[src/rtl/ofs_fim_pcie_ss_shims_pkg.sv]
// Shared types for the PCIe SS RX shims: side-band tuser layout, header
// width and the state encoding of the side-band to in-band converter.
package ofs_fim_pcie_ss_shims_pkg;

    localparam int PCIE_SS_HDR_WIDTH = 256;

    // Per-segment vendor tuser carried alongside the data bus
    typedef struct packed {
        logic                         dm_mode;
        logic                         last_segment;
        logic                         hvalid;
        logic [PCIE_SS_HDR_WIDTH-1:0] hdr;
    } t_tuser_seg;

    typedef enum logic [1:0] {
        IDLE,
        MID,
        FLUSH
    } t_sb2ib_state;

endpackage

[src/rtl/pcie_ss_axis_if.sv]
// AXI-S bus used between PCIe SS shims; clk/rst_n ride along for
// consumers that want them.
interface pcie_ss_axis_if
    import ofs_fim_pcie_ss_shims_pkg::*;
#(
    parameter int DATA_W = 512,
    parameter int USER_W = $bits(t_tuser_seg)
)(
    input logic clk,
    input logic rst_n
);
    logic              tvalid;
    logic              tready;
    logic [DATA_W-1:0] tdata;
    logic [DATA_W/8-1:0] tkeep;
    logic              tlast;
    logic [USER_W-1:0] tuser_vendor;

    modport source (input clk, rst_n, tready,
                    output tvalid, tdata, tkeep, tlast, tuser_vendor);
    modport sink   (input clk, rst_n, tvalid, tdata, tkeep, tlast, tuser_vendor,
                    output tready);
endinterface

[src/rtl/ofs_fim_pcie_ss_rx_sb_to_ib.sv]
// Side-band to in-band header converter for the slot-0 aligned RX stream.
// The SOP header lands in the low HDR_WIDTH bits of the first output beat
// and the payload is shifted up by HDR_WIDTH, with the top HDR_WIDTH bits of
// each input beat carried into the next output beat.
module ofs_fim_pcie_ss_rx_sb_to_ib
    import ofs_fim_pcie_ss_shims_pkg::*;
#(
    parameter int TDATA_WIDTH = 512,
    parameter int HDR_WIDTH   = PCIE_SS_HDR_WIDTH
)(
    input  logic           clk,
    input  logic           rst,
    pcie_ss_axis_if.sink   stream_in,
    pcie_ss_axis_if.source stream_out,
    output logic           err_no_sop
);
    localparam int HDR_BYTES   = HDR_WIDTH / 8;
    localparam int SPLIT       = TDATA_WIDTH - HDR_WIDTH;
    localparam int SPLIT_BYTES = SPLIT / 8;
    localparam int KEEP_W      = TDATA_WIDTH / 8;

    t_sb2ib_state            r_state;
    t_sb2ib_state            w_next_state;
    logic [HDR_WIDTH-1:0]    r_carry;
    logic [HDR_BYTES-1:0]    r_carry_keep;
    logic                    r_out_valid;
    logic [TDATA_WIDTH-1:0]  r_tdata;
    logic [KEEP_W-1:0]       r_tkeep;
    logic                    r_tlast;
    t_tuser_seg              r_tuser;
    t_tuser_seg              r_sop_user;
    logic                    r_err;

    t_tuser_seg              w_in_user;
    t_tuser_seg              w_sop_user;
    logic                    w_out_space;
    logic                    w_in_ready;
    logic                    w_accept;
    logic                    w_load;
    logic                    w_carry_load;
    logic                    w_sop_load;
    logic                    w_err;
    logic [HDR_BYTES-1:0]    w_in_carry_keep;
    logic                    w_beat_last;
    t_sb2ib_state            w_beat_state;
    logic [TDATA_WIDTH-1:0]  w_nxt_data;
    logic [KEEP_W-1:0]       w_nxt_keep;
    logic                    w_nxt_last;
    t_tuser_seg              w_nxt_user;
    logic                    w_unused_ok;

    assign w_in_user       = stream_in.tuser_vendor;
    assign w_out_space     = !r_out_valid || stream_out.tready;
    assign w_in_ready      = w_out_space && (r_state != FLUSH);
    assign w_accept        = stream_in.tvalid && w_in_ready;
    assign w_in_carry_keep = stream_in.tkeep[KEEP_W-1:SPLIT_BYTES];
    assign w_unused_ok     = ^{stream_in.clk, stream_in.rst_n, stream_out.clk, stream_out.rst_n};

    // End-of-beat decision shared by IDLE and MID: leftover carry bytes on
    // the last beat force one extra FLUSH beat.
    always_comb begin
        w_beat_last  = 1'b0;
        w_beat_state = MID;
        if (stream_in.tlast) begin
            w_beat_last  = ~|w_in_carry_keep;
            w_beat_state = (|w_in_carry_keep) ? FLUSH : IDLE;
        end
    end

    // Packet-level tuser copy: header is stripped, per-beat flags set later
    always_comb begin
        w_sop_user              = w_in_user;
        w_sop_user.hdr          = '0;
        w_sop_user.hvalid       = 1'b0;
        w_sop_user.last_segment = 1'b0;
    end

    // Next-state and next output beat
    always_comb begin
        w_next_state = r_state;
        w_load       = 1'b0;
        w_carry_load = 1'b0;
        w_sop_load   = 1'b0;
        w_err        = 1'b0;
        w_nxt_data   = r_tdata;
        w_nxt_keep   = r_tkeep;
        w_nxt_last   = r_tlast;
        w_nxt_user   = r_tuser;
        case (r_state)
            IDLE: begin
                if (w_accept) begin
                    if (w_in_user.hvalid) begin
                        w_load            = 1'b1;
                        w_carry_load      = 1'b1;
                        w_sop_load        = 1'b1;
                        w_nxt_data        = {stream_in.tdata[SPLIT-1:0], w_in_user.hdr[HDR_WIDTH-1:0]};
                        w_nxt_keep        = {stream_in.tkeep[SPLIT_BYTES-1:0], {HDR_BYTES{1'b1}}};
                        w_nxt_last        = w_beat_last;
                        w_nxt_user        = w_sop_user;
                        w_nxt_user.hvalid = 1'b1;
                        w_next_state      = w_beat_state;
                    end else begin
                        w_err = 1'b1;
                    end
                end
            end
            MID: begin
                // A stray hvalid here is just data; no nested SOP
                if (w_accept) begin
                    w_load       = 1'b1;
                    w_carry_load = 1'b1;
                    w_nxt_data   = {stream_in.tdata[SPLIT-1:0], r_carry};
                    w_nxt_keep   = {stream_in.tkeep[SPLIT_BYTES-1:0], r_carry_keep};
                    w_nxt_last   = w_beat_last;
                    w_nxt_user   = r_sop_user;
                    w_next_state = w_beat_state;
                end
            end
            FLUSH: begin
                if (w_out_space) begin
                    w_load       = 1'b1;
                    w_nxt_data   = {{SPLIT{1'b0}}, r_carry};
                    w_nxt_keep   = {{SPLIT_BYTES{1'b0}}, r_carry_keep};
                    w_nxt_last   = 1'b1;
                    w_nxt_user   = r_sop_user;
                    w_next_state = IDLE;
                end
            end
            default: w_next_state = IDLE;
        endcase
        w_nxt_user.last_segment = w_nxt_last;
    end

    // Control state: FSM, carry byte enables, output valid/last, error pulse
    always_ff @(posedge clk) begin
        if (rst) begin
            r_state      <= IDLE;
            r_carry_keep <= '0;
            r_out_valid  <= 1'b0;
            r_tlast      <= 1'b0;
            r_err        <= 1'b0;
        end else begin
            r_state <= w_next_state;
            r_err   <= w_err;
            if (w_carry_load)
                r_carry_keep <= w_in_carry_keep;
            else if (r_state == FLUSH && w_load)
                r_carry_keep <= '0;
            if (w_load) begin
                r_out_valid <= 1'b1;
                r_tlast     <= w_nxt_last;
            end else if (stream_out.tready) begin
                r_out_valid <= 1'b0;
            end
        end
    end

    // Datapath registers; contents only matter while qualified by valid/state
    always_ff @(posedge clk) begin
        if (w_load) begin
            r_tdata <= w_nxt_data;
            r_tkeep <= w_nxt_keep;
            r_tuser <= w_nxt_user;
        end
        if (w_carry_load)
            r_carry <= stream_in.tdata[TDATA_WIDTH-1:SPLIT];
        if (w_sop_load)
            r_sop_user <= w_sop_user;
    end

    assign stream_in.tready         = w_in_ready;
    assign stream_out.tvalid        = r_out_valid;
    assign stream_out.tdata         = r_tdata;
    assign stream_out.tkeep         = r_tkeep;
    assign stream_out.tlast         = r_tlast;
    assign stream_out.tuser_vendor  = r_tuser;
    assign err_no_sop               = r_err;

endmodule

[src/flat_wrapper.sv]
// flat-port wrapper written by rule: the top's interface ports become plain ports
module ofs_fim_pcie_ss_rx_sb_to_ib_flat import ofs_fim_pcie_ss_shims_pkg::*;
#(
    parameter int TDATA_WIDTH = 512,
    parameter int HDR_WIDTH   = PCIE_SS_HDR_WIDTH
)
  (clk, rst, err_no_sop, rst_n, stream_in_tvalid, stream_in_tdata, stream_in_tkeep, stream_in_tlast, stream_in_tuser_vendor, stream_in_tready, stream_out_tready, stream_out_tvalid, stream_out_tdata, stream_out_tkeep, stream_out_tlast, stream_out_tuser_vendor);
  pcie_ss_axis_if #(.DATA_W((512)), .USER_W(($bits(t_tuser_seg)))) stream_in_i (.clk(clk), .rst_n(rst_n));
  pcie_ss_axis_if #(.DATA_W((512)), .USER_W(($bits(t_tuser_seg)))) stream_out_i (.clk(clk), .rst_n(rst_n));
  input  logic clk;
  input  logic rst;
  output logic err_no_sop;
  input wire logic rst_n;
  input wire logic [$bits(stream_in_i.tvalid)-1:0] stream_in_tvalid;
  input wire logic [$bits(stream_in_i.tdata)-1:0] stream_in_tdata;
  input wire logic [$bits(stream_in_i.tkeep)-1:0] stream_in_tkeep;
  input wire logic [$bits(stream_in_i.tlast)-1:0] stream_in_tlast;
  input wire logic [$bits(stream_in_i.tuser_vendor)-1:0] stream_in_tuser_vendor;
  output wire logic [$bits(stream_in_i.tready)-1:0] stream_in_tready;
  input wire logic [$bits(stream_out_i.tready)-1:0] stream_out_tready;
  output wire logic [$bits(stream_out_i.tvalid)-1:0] stream_out_tvalid;
  output wire logic [$bits(stream_out_i.tdata)-1:0] stream_out_tdata;
  output wire logic [$bits(stream_out_i.tkeep)-1:0] stream_out_tkeep;
  output wire logic [$bits(stream_out_i.tlast)-1:0] stream_out_tlast;
  output wire logic [$bits(stream_out_i.tuser_vendor)-1:0] stream_out_tuser_vendor;
  assign stream_in_i.tvalid = stream_in_tvalid;
  assign stream_in_i.tdata = stream_in_tdata;
  assign stream_in_i.tkeep = stream_in_tkeep;
  assign stream_in_i.tlast = stream_in_tlast;
  assign stream_in_i.tuser_vendor = stream_in_tuser_vendor;
  assign stream_in_tready = stream_in_i.tready;
  assign stream_out_i.tready = stream_out_tready;
  assign stream_out_tvalid = stream_out_i.tvalid;
  assign stream_out_tdata = stream_out_i.tdata;
  assign stream_out_tkeep = stream_out_i.tkeep;
  assign stream_out_tlast = stream_out_i.tlast;
  assign stream_out_tuser_vendor = stream_out_i.tuser_vendor;
  ofs_fim_pcie_ss_rx_sb_to_ib #(.TDATA_WIDTH(TDATA_WIDTH), .HDR_WIDTH(HDR_WIDTH)) u_core (.clk(clk), .rst(rst), .stream_in(stream_in_i), .stream_out(stream_out_i), .err_no_sop(err_no_sop));
endmodule
[config.mk]
export PLATFORM = asap7
export DESIGN_NAME = ofs_fim_pcie_ss_rx_sb_to_ib_flat
export DESIGN_NICKNAME = d
export VERILOG_FILES = /design/src/rtl/ofs_fim_pcie_ss_shims_pkg.sv /design/src/rtl/pcie_ss_axis_if.sv /design/src/rtl/ofs_fim_pcie_ss_rx_sb_to_ib.sv /design/src/flat_wrapper.sv
export SDC_FILE = /design/constraint.sdc
export NUM_CORES = 1
export LEC_CHECK = 0
export BUFFER_PORTS_ARGS = -buffer_cell BUFx2_ASAP7_75t_R
export CORE_AREA = 1 1 56.6 56.8
export CORNER = TC
export DETAILED_ROUTE_END_ITERATION = 6
export DIE_AREA = 0 0 57.6 57.8
export SLEW_MARGIN = 15
export SYNTH_ARGS = -nofsm -noshare
export SYNTH_HDL_FRONTEND = slang
export SYNTH_SLANG_ARGS = --single-unit
export TNS_END_PERCENT = 100
[constraint.sdc]
# times in ps, capacitances in fF
create_clock -name clk -period 383 [get_ports clk]
set_clock_uncertainty 15 [all_clocks]
set_input_delay 114.9 -clock clk [delete_from_list [all_inputs] [get_ports clk]]
set_output_delay 114.9 -clock clk [all_outputs]
set_load 3 [all_outputs]
; After elaboration in Yosys (flattened, before gate mapping)
; Cells that the tools add are included.
[totals]
out_inout_bits = 839
regBits = 1129
word_cells = 76
input_bits = 841
[op_classes]
bitwise_logic = 2
eq_ne = 7
n_mux = 40
reduce_logical = 14
[ops]
columns = op, count
row1 = 512-bit two-way mux, 4
row2 = 512-bit case mux with 3 select lines, 1
row3 = 259-bit two-way mux, 4
row4 = 259-bit case mux with 3 select lines, 1
row5 = 64-bit two-way mux, 4
row6 = 64-bit case mux with 3 select lines, 1
row7 = 32-bit two-way mux, 2
row8 = 32-bit OR reduction, 1
row9 = 1-bit two-way mux, 13
row10 = 2-bit two-way mux, 6
row11 = 2-bit by 1-bit inequality test with 1-bit output (second input constant), 3
row12 = 1-bit case mux with 3 select lines, 2
row13 = 2-bit case mux with 3 select lines, 1
row14 = 6-bit AND reduction, 1
row15 = 2-bit inequality test (second input constant), 2
row16 = 4-bit AND reduction, 1
row17 = 2-bit nonzero test, 2
row18 = 1-bit logical AND, 3
row19 = 3-bit nonzero test, 1
row20 = 3-bit OR reduction, 1
row21 = 2-bit by 1-bit equality test with 1-bit output (second input constant), 1
row22 = 2-bit equality test (second input constant), 1
row23 = 1-bit logical NOT, 2
row24 = 2-bit logical NOT, 1
row25 = 3 further kinds, 4

; Longest topological paths before layout
; Gate-level depths: netlist of run 1.
[logic_depth]
ltp_word = 9
depth_mapped = 7
mapped_depth_nobuf = 5

; Least setup slack after synthesis of run 1
; OpenSTA, ideal clock, no wires.
[synth_timing]
kind = input to register
startpoint = input stream_in_tvalid
endpoint = register u_core.r_carry[179]
t_required_ps = 348.0
arrival_ps = 291.0
setup_time_ps = 20.0
setup_slack_ps = 57.0
stages = 7
cell_sequence = OA211x2 OA21x2 BUFx3 BUFx3 BUFx2 NOR2x1 AO21x1
[synth_via]
elab_chain_cells = 3
[synth_lines]
columns = item, line
row1 = start: declaration, flat_wrapper.sv:14  ; input wire logic [$bits(stream_in_i.tvalid)-1:0] stream_in_tvalid;
row2 = 1-bit logical AND *, ofs_fim_pcie_ss_rx_sb_to_ib.sv:55  ; assign w_accept = stream_in.tvalid && w_in_ready;
row3 = "1-bit two-way mux, on equally long branches", "ofs_fim_pcie_ss_rx_sb_to_ib.sv:109, ofs_fim_pcie_ss_rx_sb_to_ib.sv:91"
row4 = 1-bit case mux with 2 select lines *, ofs_fim_pcie_ss_rx_sb_to_ib.sv:89  ; case (r_state)
row5 = end signal: assignment, ofs_fim_pcie_ss_rx_sb_to_ib.sv:166  ; r_carry <= stream_in.tdata[TDATA_WIDTH-1:SPLIT];
row6 = end: declaration, ofs_fim_pcie_ss_rx_sb_to_ib.sv:24  ; logic [HDR_WIDTH-1:0] r_carry;
; Every way passes the cells marked *; elsewhere a longest branch is shown, timed or not.
; A chain may end at the register's enable or synchronous reset.

; Worst setup path in the final report of run 1
[layout_timing]
startpoint = register u_core.r_state[0]
endpoint = register u_core.r_tdata[201] (netlist: u_core.stream_out.tdata[201])
[layout_via]
elab_chain_cells = 6
[layout_lines]
columns = item, line
row1 = start: declaration, ofs_fim_pcie_ss_rx_sb_to_ib.sv:22  ; t_sb2ib_state r_state;
row2 = start signal: assignment, ofs_fim_pcie_ss_rx_sb_to_ib.sv:143  ; r_state <= w_next_state;
row3 = 2-bit inequality test, ofs_fim_pcie_ss_rx_sb_to_ib.sv:54  ; assign w_in_ready = w_out_space && (r_state != FLUSH);
row4 = 1-bit logical AND, ofs_fim_pcie_ss_rx_sb_to_ib.sv:54
row5 = 1-bit logical AND, ofs_fim_pcie_ss_rx_sb_to_ib.sv:55
row6 = "1-bit two-way mux, on equally long branches", "ofs_fim_pcie_ss_rx_sb_to_ib.sv:109, ofs_fim_pcie_ss_rx_sb_to_ib.sv:91"
row7 = 1-bit case mux with 3 select lines, ofs_fim_pcie_ss_rx_sb_to_ib.sv:89
row8 = 6-bit AND reduction (no source line), n/a
row9 = end signal: assignment, ofs_fim_pcie_ss_rx_sb_to_ib.sv:161  ; r_tdata <= w_nxt_data;
row10 = end: declaration, ofs_fim_pcie_ss_rx_sb_to_ib.sv:27  ; logic [TDATA_WIDTH-1:0] r_tdata;
; Parallel ways exist; a longest one is shown, timed or not.

==> results.sh, run 1 <==
export IMPL_status="finished clean"
export IMPL_wl_per_cell_um=4.23
export IMPL_die_area_mm2=0.00333
export IMPL_setup_ws_ps=15.1
export IMPL_drv_cap=0
export IMPL_synth_seq_cells=873
export IMPL_final_max_slew_viol_count=0
export IMPL_path_class="register to register"
export IMPL_io_pins=1680
export IMPL_dpl_worst_slack_ps=-22.8
export IMPL_worst_path_max_fanout=43
export IMPL_r2r_start="u_core.r_state[0]"
export IMPL_max_slew_margin=0.492
export IMPL_peakVddDrop_uv=4690
export IMPL_cts_made_buffers=54
export IMPL_synthXorXnorAreaFrac=0.000632
export IMPL_whs_endpoint="u_core.stream_out.tdata[393]"
export IMPL_slowest_delay_ps=63
export IMPL_ys_async_sr_fraction=0
export IMPL_dp_final_hpwl_um=22300
export IMPL_fp_coreArea_mm2=0.00309
export IMPL_start_kind="register"
export IMPL_p_int_w=0.00640
export IMPL_cp_cell_sequence="BUFx3, INVx4, OA211x2, BUFx3, OAI21x1, BUFx6f, BUFx6f, BUFx3, AOI21x1"
export IMPL_syn_to_final_growth_pct=33.1
export IMPL_yosys_warnings=1
export IMPL_critPathRequiredTime_ps=448
export IMPL_final_nets=6279
export IMPL_wl_um=25800
export IMPL_min_period_over_period=0.961
export IMPL_grt_pass1_vias=37700
export IMPL_clkLatencyLatePin_ps=109
export IMPL_io_buffers=1421
export IMPL_p_leak_nw=560
export IMPL_critPathCaptureType="register"
export IMPL_initial_core_util=0.164
export IMPL_powerDensity_mw_per_mm2=14000
export IMPL_multiInputGateArea_um2=185
export IMPL_die_h_um=57.8
export IMPL_r2r_end="u_core.stream_out.tdata[201]"
export IMPL_grt_pass1_wl_um=32900
export IMPL_die_w_um=57.6
export IMPL_regArea_um2=255
export IMPL_place_congestion=0.681
export IMPL_holdWs_ps=19.0
export IMPL_synth_comb_area_leader="compound AO/OA/AOI/OAI gates"
export IMPL_r2r_cells=9
export IMPL_hp_start="stream_in_tdata[137]"
export IMPL_grt_overflow=0
export IMPL_drcViolationCount=0
export IMPL_drt_initial_drc_count=872
export IMPL_avgSynthCellArea_um2=0.136
export IMPL_rsz0062_at_grt="false"
export IMPL_ys_seq_area_frac=0.502
export IMPL_min_path_type="input pin to register"
export IMPL_p_total_w=0.00943
export IMPL_synth_commonest_cells="DFFHQNx1, INVx1, BUFx2"
export IMPL_hold_path_cell_count=2
export IMPL_seqPwrFrac=0.415
export IMPL_finalSetupViolations=0
export IMPL_drive_above_1_share=0.456
export IMPL_syn_cell_area_um2=507
export IMPL_synthAdderAreaFrac=0
export IMPL_vias=42300
export IMPL_fmax_ghz=2.72
export IMPL_netSwitchingFraction=0.321
export IMPL_synth_top_area_frac=0.502
export IMPL_power_frac_clock=0.300
export IMPL_rows=206
export IMPL_grt_max_degree=68
export IMPL_fill_cells=12800
export IMPL_clk_path_buf_depth=3
export IMPL_synth_ff_type="DFFHQNx1"
export IMPL_crit_top_cell="BUFx3"
export IMPL_synth_compound_area_frac=0.261
export IMPL_crit_arrival_ps=433
export IMPL_min_period_ps=368
export IMPL_combPwrFrac=0.285
export IMPL_yosysMostFrequentCell="DFFHQNx1"
export IMPL_tightest_slew_ps=163
export IMPL_synthSimpleGateAreaFrac=0.104
export IMPL_reg2reg_slack_ps=15
export IMPL_cts_tree="built"
export IMPL_final_hold_violation_count=0
export IMPL_clock_sinks=873
export IMPL_synth_cell_type_count=29
export IMPL_htreeDepth=2
export IMPL_drtPass1Iterations=6
export IMPL_cp_slowest_cell="DFFHQNx2"
export IMPL_setup_tns_final_ps=0
export IMPL_synthTopCellsByArea="DFFHQNx1, AOI21x1, OA211x2"
export IMPL_num_antenna_cells=0
export IMPL_grt_usage=0.0888
export IMPL_clock_root_buffer="BUFx16f"
export IMPL_syn_instance_count=3738
export IMPL_p_sw_w=0.00303
export IMPL_viasPerCell=6.94
export IMPL_detail_route_antenna_nets=0
export IMPL_synth_largest_area_cell="DFFHQNx1"
export IMPL_clk_pin_slew_ps=17
-- registers in the layout, indices dropped and copies added, names as in the netlist --
| register | count |
|---|---|
| u_core.stream_out.tuser_vendor | 3 |
| u_core.r_carry | 256 |
| u_core.stream_out.tkeep | 64 |
| u_core.stream_out.tdata | 512 |
| u_core.stream_out.tlast | 1 |
| u_core.stream_out.tvalid | 1 |
| u_core.r_carry_keep | 32 |
| u_core.err_no_sop | 1 |
| u_core.r_state | 2 |
| u_core.r_sop_user | 1 |
-- through the flow --
stage,cell area (um2),cells,utilization
after CTS,675,6101,0.218
after floorplan,518,3993,-
after global routing,675,6102,0.218
final,675,6102,0.218
after detailed placement,616,5651,0.199
after global placement,616,5651,0.199
-- area by class of cell --
| type | instances | area share |
|---|---|---|
| Tap cell | 620 | 0.0268 |
| Clock inverter | 20 | 0.00626 |
| Tie cell | 256 | 0.0166 |
| Multi-Input combinational cell | 1736 | 0.274 |
| Sequential cell | 873 | 0.377 |
| Inverter | 618 | 0.0402 |
| Clock buffer | 80 | 0.0428 |
| Timing Repair Buffer | 1899 | 0.216 |
-- metal layers --
| layer | GRT usage | routed length, um | share of wire |
|---|---|---|---|
| M7 | 0 | 0 | 0 |
| M6 | 0.00149 | 82 | 0.0032 |
| M5 | 0.0410 | 2090 | 0.081 |
| M4 | 0.0953 | 5740 | 0.22 |
| M3 | 0.138 | 9320 | 0.36 |
| M2 | 0.173 | 8550 | 0.33 |
-- how the worst max path moves through the flow --
stage	start	depth (start not counted)	slack, ps	end
6_report	u_core.r_state[0]	9	15	u_core.stream_out.tdata[201]
5_1_grt	u_core.r_state[1]	4	0.2	stream_in_tready
4_1_cts	u_core.r_state[1]	4	-0.6	stream_in_tready
3_5_place_dp	stream_in_tvalid	7	-23	u_core.stream_out.tdata[80]
3_3_place_gp	stream_in_tvalid	7	-20	u_core.stream_out.tdata[80]
2_1_floorplan	stream_in_tvalid	7	57	u_core.r_carry[179]
-- power groups by stage --
| stage | combinational, W | sequential, W | clock [W] |
|---|---|---|---|
| after floorplan | 0.00160 | 0.00395 | 0 |
| after global placement | 0.00266 | 0.00400 | 0 |
| after detailed placement | 0.00266 | 0.00400 | 0 |
| after CTS | 0.00274 | 0.00392 | 0.00286 |
| after global routing | 0.00285 | 0.00394 | 0.00295 |
| final | 0.00269 | 0.00392 | 0.00283 |
-- critical path: cells and delay by family, from the launching register on --
| kind | cells | cell delay [ps] |
|---|---|---|
| buffers and inverters | 6 | 170 |
| DFF | 1 | 63 |
| AOI/OAI and AO/OA | 3 | 58 |
-- cell usage in the layout (no fill, tap or decap), drive strengths merged, types with 5 or more instances in the layout --
cell and n:
OA21 7, AOI21 286, AO22 320, AO21 259
OR4 5, TIELO 256, CKINVDC 9, NOR2 260
BUF 1979, AND2 34, OA211 258, DFFHQN 873
NAND2 259, AND3 31, INV 629
-- kinds of logic after synthesis --
| logic type | after synthesis |
|---|---|
| AND/OR/NAND/NOR | 599 |
| flip-flops | 873 |
| buffers and inverters | 1128 |
| XOR/XNOR | 2 |
| other | 1 |
| AO/OA/AOI/OAI | 1135 |
-- what timing repair did --
action / in CTS / in global routing
hold buffers: 346 / 0
setup endpoints to repair: 8 / 1
gates resized for setup: 11 / 0
setup buffers: 4 / 1
endpoints found under the hold margin: 346 / 0
(Power assumes the default switching activity.)
==> run 2: changes to the inputs <==
--- a/config.mk
+++ b/config.mk
@@ -5,11 +5,13 @@
 export SDC_FILE = /design/constraint.sdc
 export NUM_CORES = 1
 export LEC_CHECK = 0
+export ABC_CLOCK_PERIOD_IN_PS = 383
 export BUFFER_PORTS_ARGS = -buffer_cell BUFx2_ASAP7_75t_R
 export CORE_AREA = 1 1 56.6 56.8
 export CORNER = TC
 export DETAILED_ROUTE_END_ITERATION = 6
 export DIE_AREA = 0 0 57.6 57.8
+export PLACE_DENSITY = 0.38
 export SLEW_MARGIN = 15
 export SYNTH_ARGS = -nofsm -noshare
 export SYNTH_HDL_FRONTEND = slang
==> results.sh, run 2 (same netlist as run 1, synthesis figures left out) <==
export IMPL_powerDensity_mw_per_mm2=13500
export IMPL_num_antenna_cells=0
export IMPL_regArea_um2=255
export IMPL_drv_cap=0
export IMPL_drt_initial_drc_count=734
export IMPL_power_frac_clock=0.301
export IMPL_min_period_ps=372
export IMPL_mostFrequentLayoutCell="BUFx2"
export IMPL_grt_overflow=0
export IMPL_r2r_end="u_core.stream_out.tdata[253]"
export IMPL_combPwrFrac=0.281
export IMPL_reg2reg_slack_ps=11
export IMPL_critPathCaptureType="register"
export IMPL_cts_made_buffers=56
export IMPL_io_pins=1680
export IMPL_viasPerCell=6.64
export IMPL_die_w_um=57.6
export IMPL_drive_above_1_share=0.478
export IMPL_detail_route_antenna_nets=0
export IMPL_whs_endpoint="u_core.r_carry[44]"
export IMPL_min_period_over_period=0.970
export IMPL_grt_usage=0.0837
export IMPL_initial_core_util=0.164
export IMPL_clkLatencyLatePin_ps=105
export IMPL_io_buffers=1421
export IMPL_fin_area_um2=693
export IMPL_cts_tree="built"
export IMPL_place_congestion=0.651
export IMPL_r2r_cells=6
export IMPL_fp_coreArea_mm2=0.00309
export IMPL_critPathRequiredTime_ps=452
export IMPL_wl_m2_um=9300
export IMPL_die_h_um=57.8
export IMPL_cp_slowest_cell="DFFHQNx2"
export IMPL_path_delay_family="buffers and inverters"
export IMPL_highest_layer="M6"
export IMPL_setup_ws_ps=11.4
export IMPL_syn_to_final_growth_pct=36.6
export IMPL_hp_start="stream_in_tdata[300]"
export IMPL_slowest_delay_ps=60
export IMPL_cp_cell_sequence="BUFx3, XNOR2x2, BUFx6f, BUFx10, OA211x2, AOI21x1"
export IMPL_largest_reg_flops=512
export IMPL_min_path_type="input pin to register"
export IMPL_final_max_slew_viol_count=0
export IMPL_multiInputGateArea_um2=185
export IMPL_rsz0062_at_grt="true"
export IMPL_final_nets=6518
export IMPL_crit_arrival_ps=441
export IMPL_drcViolationCount=0
export IMPL_wl_m3_um=8540
export IMPL_fmax_ghz=2.69
export IMPL_rows=206
export IMPL_r2r_start="u_core.r_state[0]"
export IMPL_grt_pass1_vias=38600
export IMPL_clock_sinks=873
export IMPL_peakVddDrop_uv=6010
export IMPL_tightest_slew_ps=188
export IMPL_grt_pass1_wl_um=31400
export IMPL_vias=42100
export IMPL_dpl_worst_slack_ps=-22.7
export IMPL_final_hold_violation_count=0
export IMPL_wl_m4_um=4060
export IMPL_clk_pin_slew_ps=18
export IMPL_start_kind="register"
export IMPL_critPathBufInv=3
export IMPL_p_leak_nw=578
export IMPL_path_class="register to register"
export IMPL_grt_max_degree=96
export IMPL_htreeDepth=2
export IMPL_seqPwrFrac=0.419
export IMPL_worst_path_max_fanout=48
export IMPL_final_cell_mix="BUFx2, DFFHQNx1, INVx1, AOI21x1"
export IMPL_fill_cells=13800
export IMPL_drtPass1Iterations=7
export IMPL_dp_final_hpwl_um=20400
export IMPL_wl_per_cell_um=3.83
export IMPL_clock_root_buffer="BUFx16f"
export IMPL_die_area_mm2=0.00333
export IMPL_clk_path_buf_depth=3
export IMPL_p_int_w=0.00641
export IMPL_placed_area_um2=620
export IMPL_p_sw_w=0.00294
export IMPL_wl_um=24300
export IMPL_finalSetupViolations=0
export IMPL_max_slew_margin=0.413
export IMPL_netSwitchingFraction=0.314
export IMPL_status="finished clean"
export IMPL_startpoint="u_core.r_state[0]"
export IMPL_hold_path_cell_count=2
-- run 2: cell count changes in the layout (fill, tap and decap cells not counted), sizes merged --
cell / before / now
CKINVDC: 9 / 6
BUF: 1979 / 2220
INV: 629 / 628
-- run 2: worst max-delay path by stage --
stage / depth (start not counted) / slack [ps] / to
global route: 6 / -11 / u_core.stream_out.tdata[253]
detailed placement: 7 / -23 / u_core.stream_out.tdata[246]
global placement: 7 / -24 / u_core.stream_out.tdata[246]
finish: 6 / 11 / u_core.stream_out.tdata[253]
floorplan: 7 / 57 / u_core.r_carry[179]
CTS: 4 / -7 / stream_in_tready
-- run 2: area by class of cell --
class,instances,share of cell area
well taps,620,0.0261
inverters,618,0.0391
repair buffers,2136,0.238
multi-input cells,1736,0.267
tie cells,256,0.0162
flip-flops and latches,873,0.367
clock buffers,84,0.0413
clock inverters,16,0.00501
-- run 2: metal layers --
layer | global-route usage | vias to the layer above
M3 | 0.126 | 3153
M4 | 0.0708 | 1187
M1 | - | 15500
M5 | 0.0462 | 8
M2 | 0.179 | 22200
M6 | 0.000680 | 0
M7 | 0 | -
-- run 2: power groups by stage --
stage                     combinational (W)  clock, W  sequential [W]
final                               0.00262   0.00281         0.00391
after global routing                0.00280   0.00295         0.00394
after CTS                           0.00269   0.00286         0.00392
after detailed placement            0.00257         0         0.00400
after global placement              0.00257         0         0.00400
after floorplan                     0.00160         0         0.00395
-- run 2: repair_timing --
action                                  in CTS  in global routing
resized for setup                            8                  4
hold endpoints to repair                   536                  0
setup buffers                                4                  2
pin swaps                                    0                  5
endpoints found under the setup margin       2                 73
hold buffers                               551                  0
-- run 2: per-stage QoR --
stage,hold WS (ps),power [W],TNS [ps],util,instances
3_3_place_gp,37.7,0.00657,-2242,0.200,5682
4_1_cts,0.246,0.00947,-7.35,0.224,6337
2_1_floorplan,36.4,0.00555,0,-,3993
6_report,19.0,0.00935,0,0.224,6339
3_5_place_dp,37.9,0.00657,-2241,0.200,5682
5_1_grt,7.23,0.00969,-190,0.224,6339
==> run 3: changes to the inputs <==
==> constraint.sdc (replaced) <==
# times in ps, capacitances in fF
create_clock -name clk -period 383 [get_ports clk]
set_clock_uncertainty 15 [all_clocks]
set_input_delay 76.6 -clock clk [delete_from_list [all_inputs] [get_ports clk]]
set_output_delay 76.6 -clock clk [all_outputs]
set_load 3 [all_outputs]
==> results.sh, run 3 (same netlist as run 1, synthesis figures left out) <==
export IMPL_status="complete, but fails checks"
export IMPL_violations="max-slew violations, negative setup slack"
export IMPL_min_period_ps=417
export IMPL_drv_cap=0
export IMPL_fp_coreArea_mm2=0.00309
export IMPL_grt_max_degree=171
export IMPL_r2r_cells=7
export IMPL_dpl_worst_slack_ps=15.8
export IMPL_stdcell_count=7515
export IMPL_clk_path_buf_depth=3
export IMPL_final_hold_violation_count=0
export IMPL_path_delay_family="compound AO/OA/AOI/OAI gates"
export IMPL_path_class="register to register"
export IMPL_min_period_over_period=1.09
export IMPL_grt_pass1_vias=41100
export IMPL_fill_cells=14400
export IMPL_p_leak_nw=659
export IMPL_drive_above_1_share=0.567
export IMPL_crit_arrival_ps=505
export IMPL_critPathCaptureType="register"
export IMPL_hp_start="stream_in_tdata[7]"
export IMPL_grt_overflow=0
export IMPL_regArea_um2=255
export IMPL_detail_route_antenna_nets=0
export IMPL_final_cell_mix="BUFx2, DFFHQNx1, INVx1, AOI21x1, NOR2x1"
export IMPL_drcViolationCount=0
export IMPL_die_w_um=57.6
export IMPL_wl_per_cell_um=3.31
export IMPL_largest_reg_flops=512
export IMPL_hold_path_cell_count=3
export IMPL_final_nets=7691
export IMPL_initial_core_util=0.164
export IMPL_clock_sinks=873
export IMPL_r2r_end="u_core.stream_out.tdata[474]"
export IMPL_clkLatencyLatePin_ps=105
export IMPL_rows=206
export IMPL_worst_path_max_fanout=170
export IMPL_tightest_slew_ps=329
export IMPL_cts_tree="built"
export IMPL_mostFrequentLayoutCell="BUFx2"
export IMPL_finalSetupViolations=55
export IMPL_wl_um=24900
export IMPL_start_kind="register"
export IMPL_grt_usage=0.0851
export IMPL_setup_tns_final_ps=-1182
export IMPL_setup_ws_ps=-33.7
export IMPL_clk_pin_slew_ps=17
export IMPL_r2r_start="u_core.r_state[1]"
export IMPL_die_h_um=57.8
export IMPL_viasPerCell=6.37
export IMPL_dp_final_hpwl_um=20100
export IMPL_fmax_ghz=2.40
export IMPL_min_path_type="input pin to register"
export IMPL_dp_cells=5641
export IMPL_final_max_slew_viol_count=22
export IMPL_critPathBufInv=4
export IMPL_drt_initial_drc_count=688
export IMPL_grt_pass1_wl_um=32200
export IMPL_whs_endpoint="u_core.stream_out.tdata[263]"
export IMPL_drtPass1Iterations=4
export IMPL_vias=47900
export IMPL_io_pins=1680
export IMPL_critPathRequiredTime_ps=472
export IMPL_reg2reg_slack_ps=-34
export IMPL_die_area_mm2=0.00333
export IMPL_htreeDepth=2
export IMPL_peakVddDrop_uv=5360
export IMPL_multiInputGateArea_um2=185
export IMPL_slowest_delay_ps=77
export IMPL_max_slew_margin=-0.0286
export IMPL_clock_root_buffer="BUFx16f"
export IMPL_place_congestion=0.642
export IMPL_cp_cell_sequence="BUFx3, OA211x2, OA21x2, BUFx6f, BUFx24, AO22x2, BUFx2"
export IMPL_num_antenna_cells=0
export IMPL_syn_to_final_growth_pct=53.4
export IMPL_cts_made_buffers=55
export IMPL_rsz0062_at_grt="true"
export IMPL_io_buffers=1421
export IMPL_cp_slowest_cell="AO22x2"
export IMPL_powerDensity_mw_per_mm2=12500
[run 3: cell types whose count changed in the layout (fill, tap and decap cells not counted), sizes merged]
cell and change:
CKINVDC +1, INV +9, BUF +1166
[run 3: final cells by class]
class	instances	share of cell area
timing repair buffer	3310	0.321
multi-input combinational	1736	0.238
inverter	618	0.0348
tap	620	0.0232
tie	256	0.0144
sequential	873	0.327
clock inverter	26	0.00575
clock buffer	76	0.0357
[run 3: through the flow]
step	area (um2)	utilization	power (W)	hold WS, ps
finish	778	0.252	0.00971	3.58
CTS	731	0.237	0.00968	-44.0
detailed placement	615	0.199	0.00652	37.9
global placement	615	0.199	0.00653	37.6
global route	778	0.252	0.0101	0.134
floorplan	518	-	0.00555	36.4
[run 3: timing repair]
item / CTS / global route
setup endpoints to repair: 1 / 103
setup buffers: 3 / 9
hold endpoints to repair: 840 / 430
pin swaps: 0 / 28
cloned: 0 / 3
gates resized for setup: 1 / 8
hold buffers: 1152 / 605
[run 3: power by group]
group          total (W)  switching [W]  internal [W]
logic            0.00299        0.00159       0.00141
registers        0.00391       0.000328       0.00358
clock network    0.00281        0.00114       0.00167
[run 3: how the worst max path moves through the flow]
stage / from / end / slack (ps) / cells past startpoint
after global placement: u_core.r_state[0] / u_core.stream_out.tdata[172] / 18 / 6
after floorplan: u_core.r_state[0] / u_core.stream_out.tdata[100] / 86 / 7
after global routing: u_core.r_state[1] / u_core.stream_out.tdata[474] / -47 / 7
after CTS: u_core.r_state[0] / stream_in_tready / 13 / 3
after detailed placement: u_core.r_state[0] / u_core.stream_out.tdata[155] / 16 / 6
final: u_core.r_state[1] / u_core.stream_out.tdata[474] / -34 / 7
[run 3: tightest hold or removal path: stages]
cell	delay, ps
BUFx2	20
BUFx2	20
AO22x1	19
[run 3: per-layer routing]
layer	vias up	share of wire	track usage	routed length (um)
M3	3411	0.37	0.129	9300
M7	-	0	0	0
M2	25400	0.39	0.179	9810
M1	17900	-	-	-
M6	0	0	0	0
M5	8	0.078	0.0462	1950
M4	1164	0.15	0.0743	3840
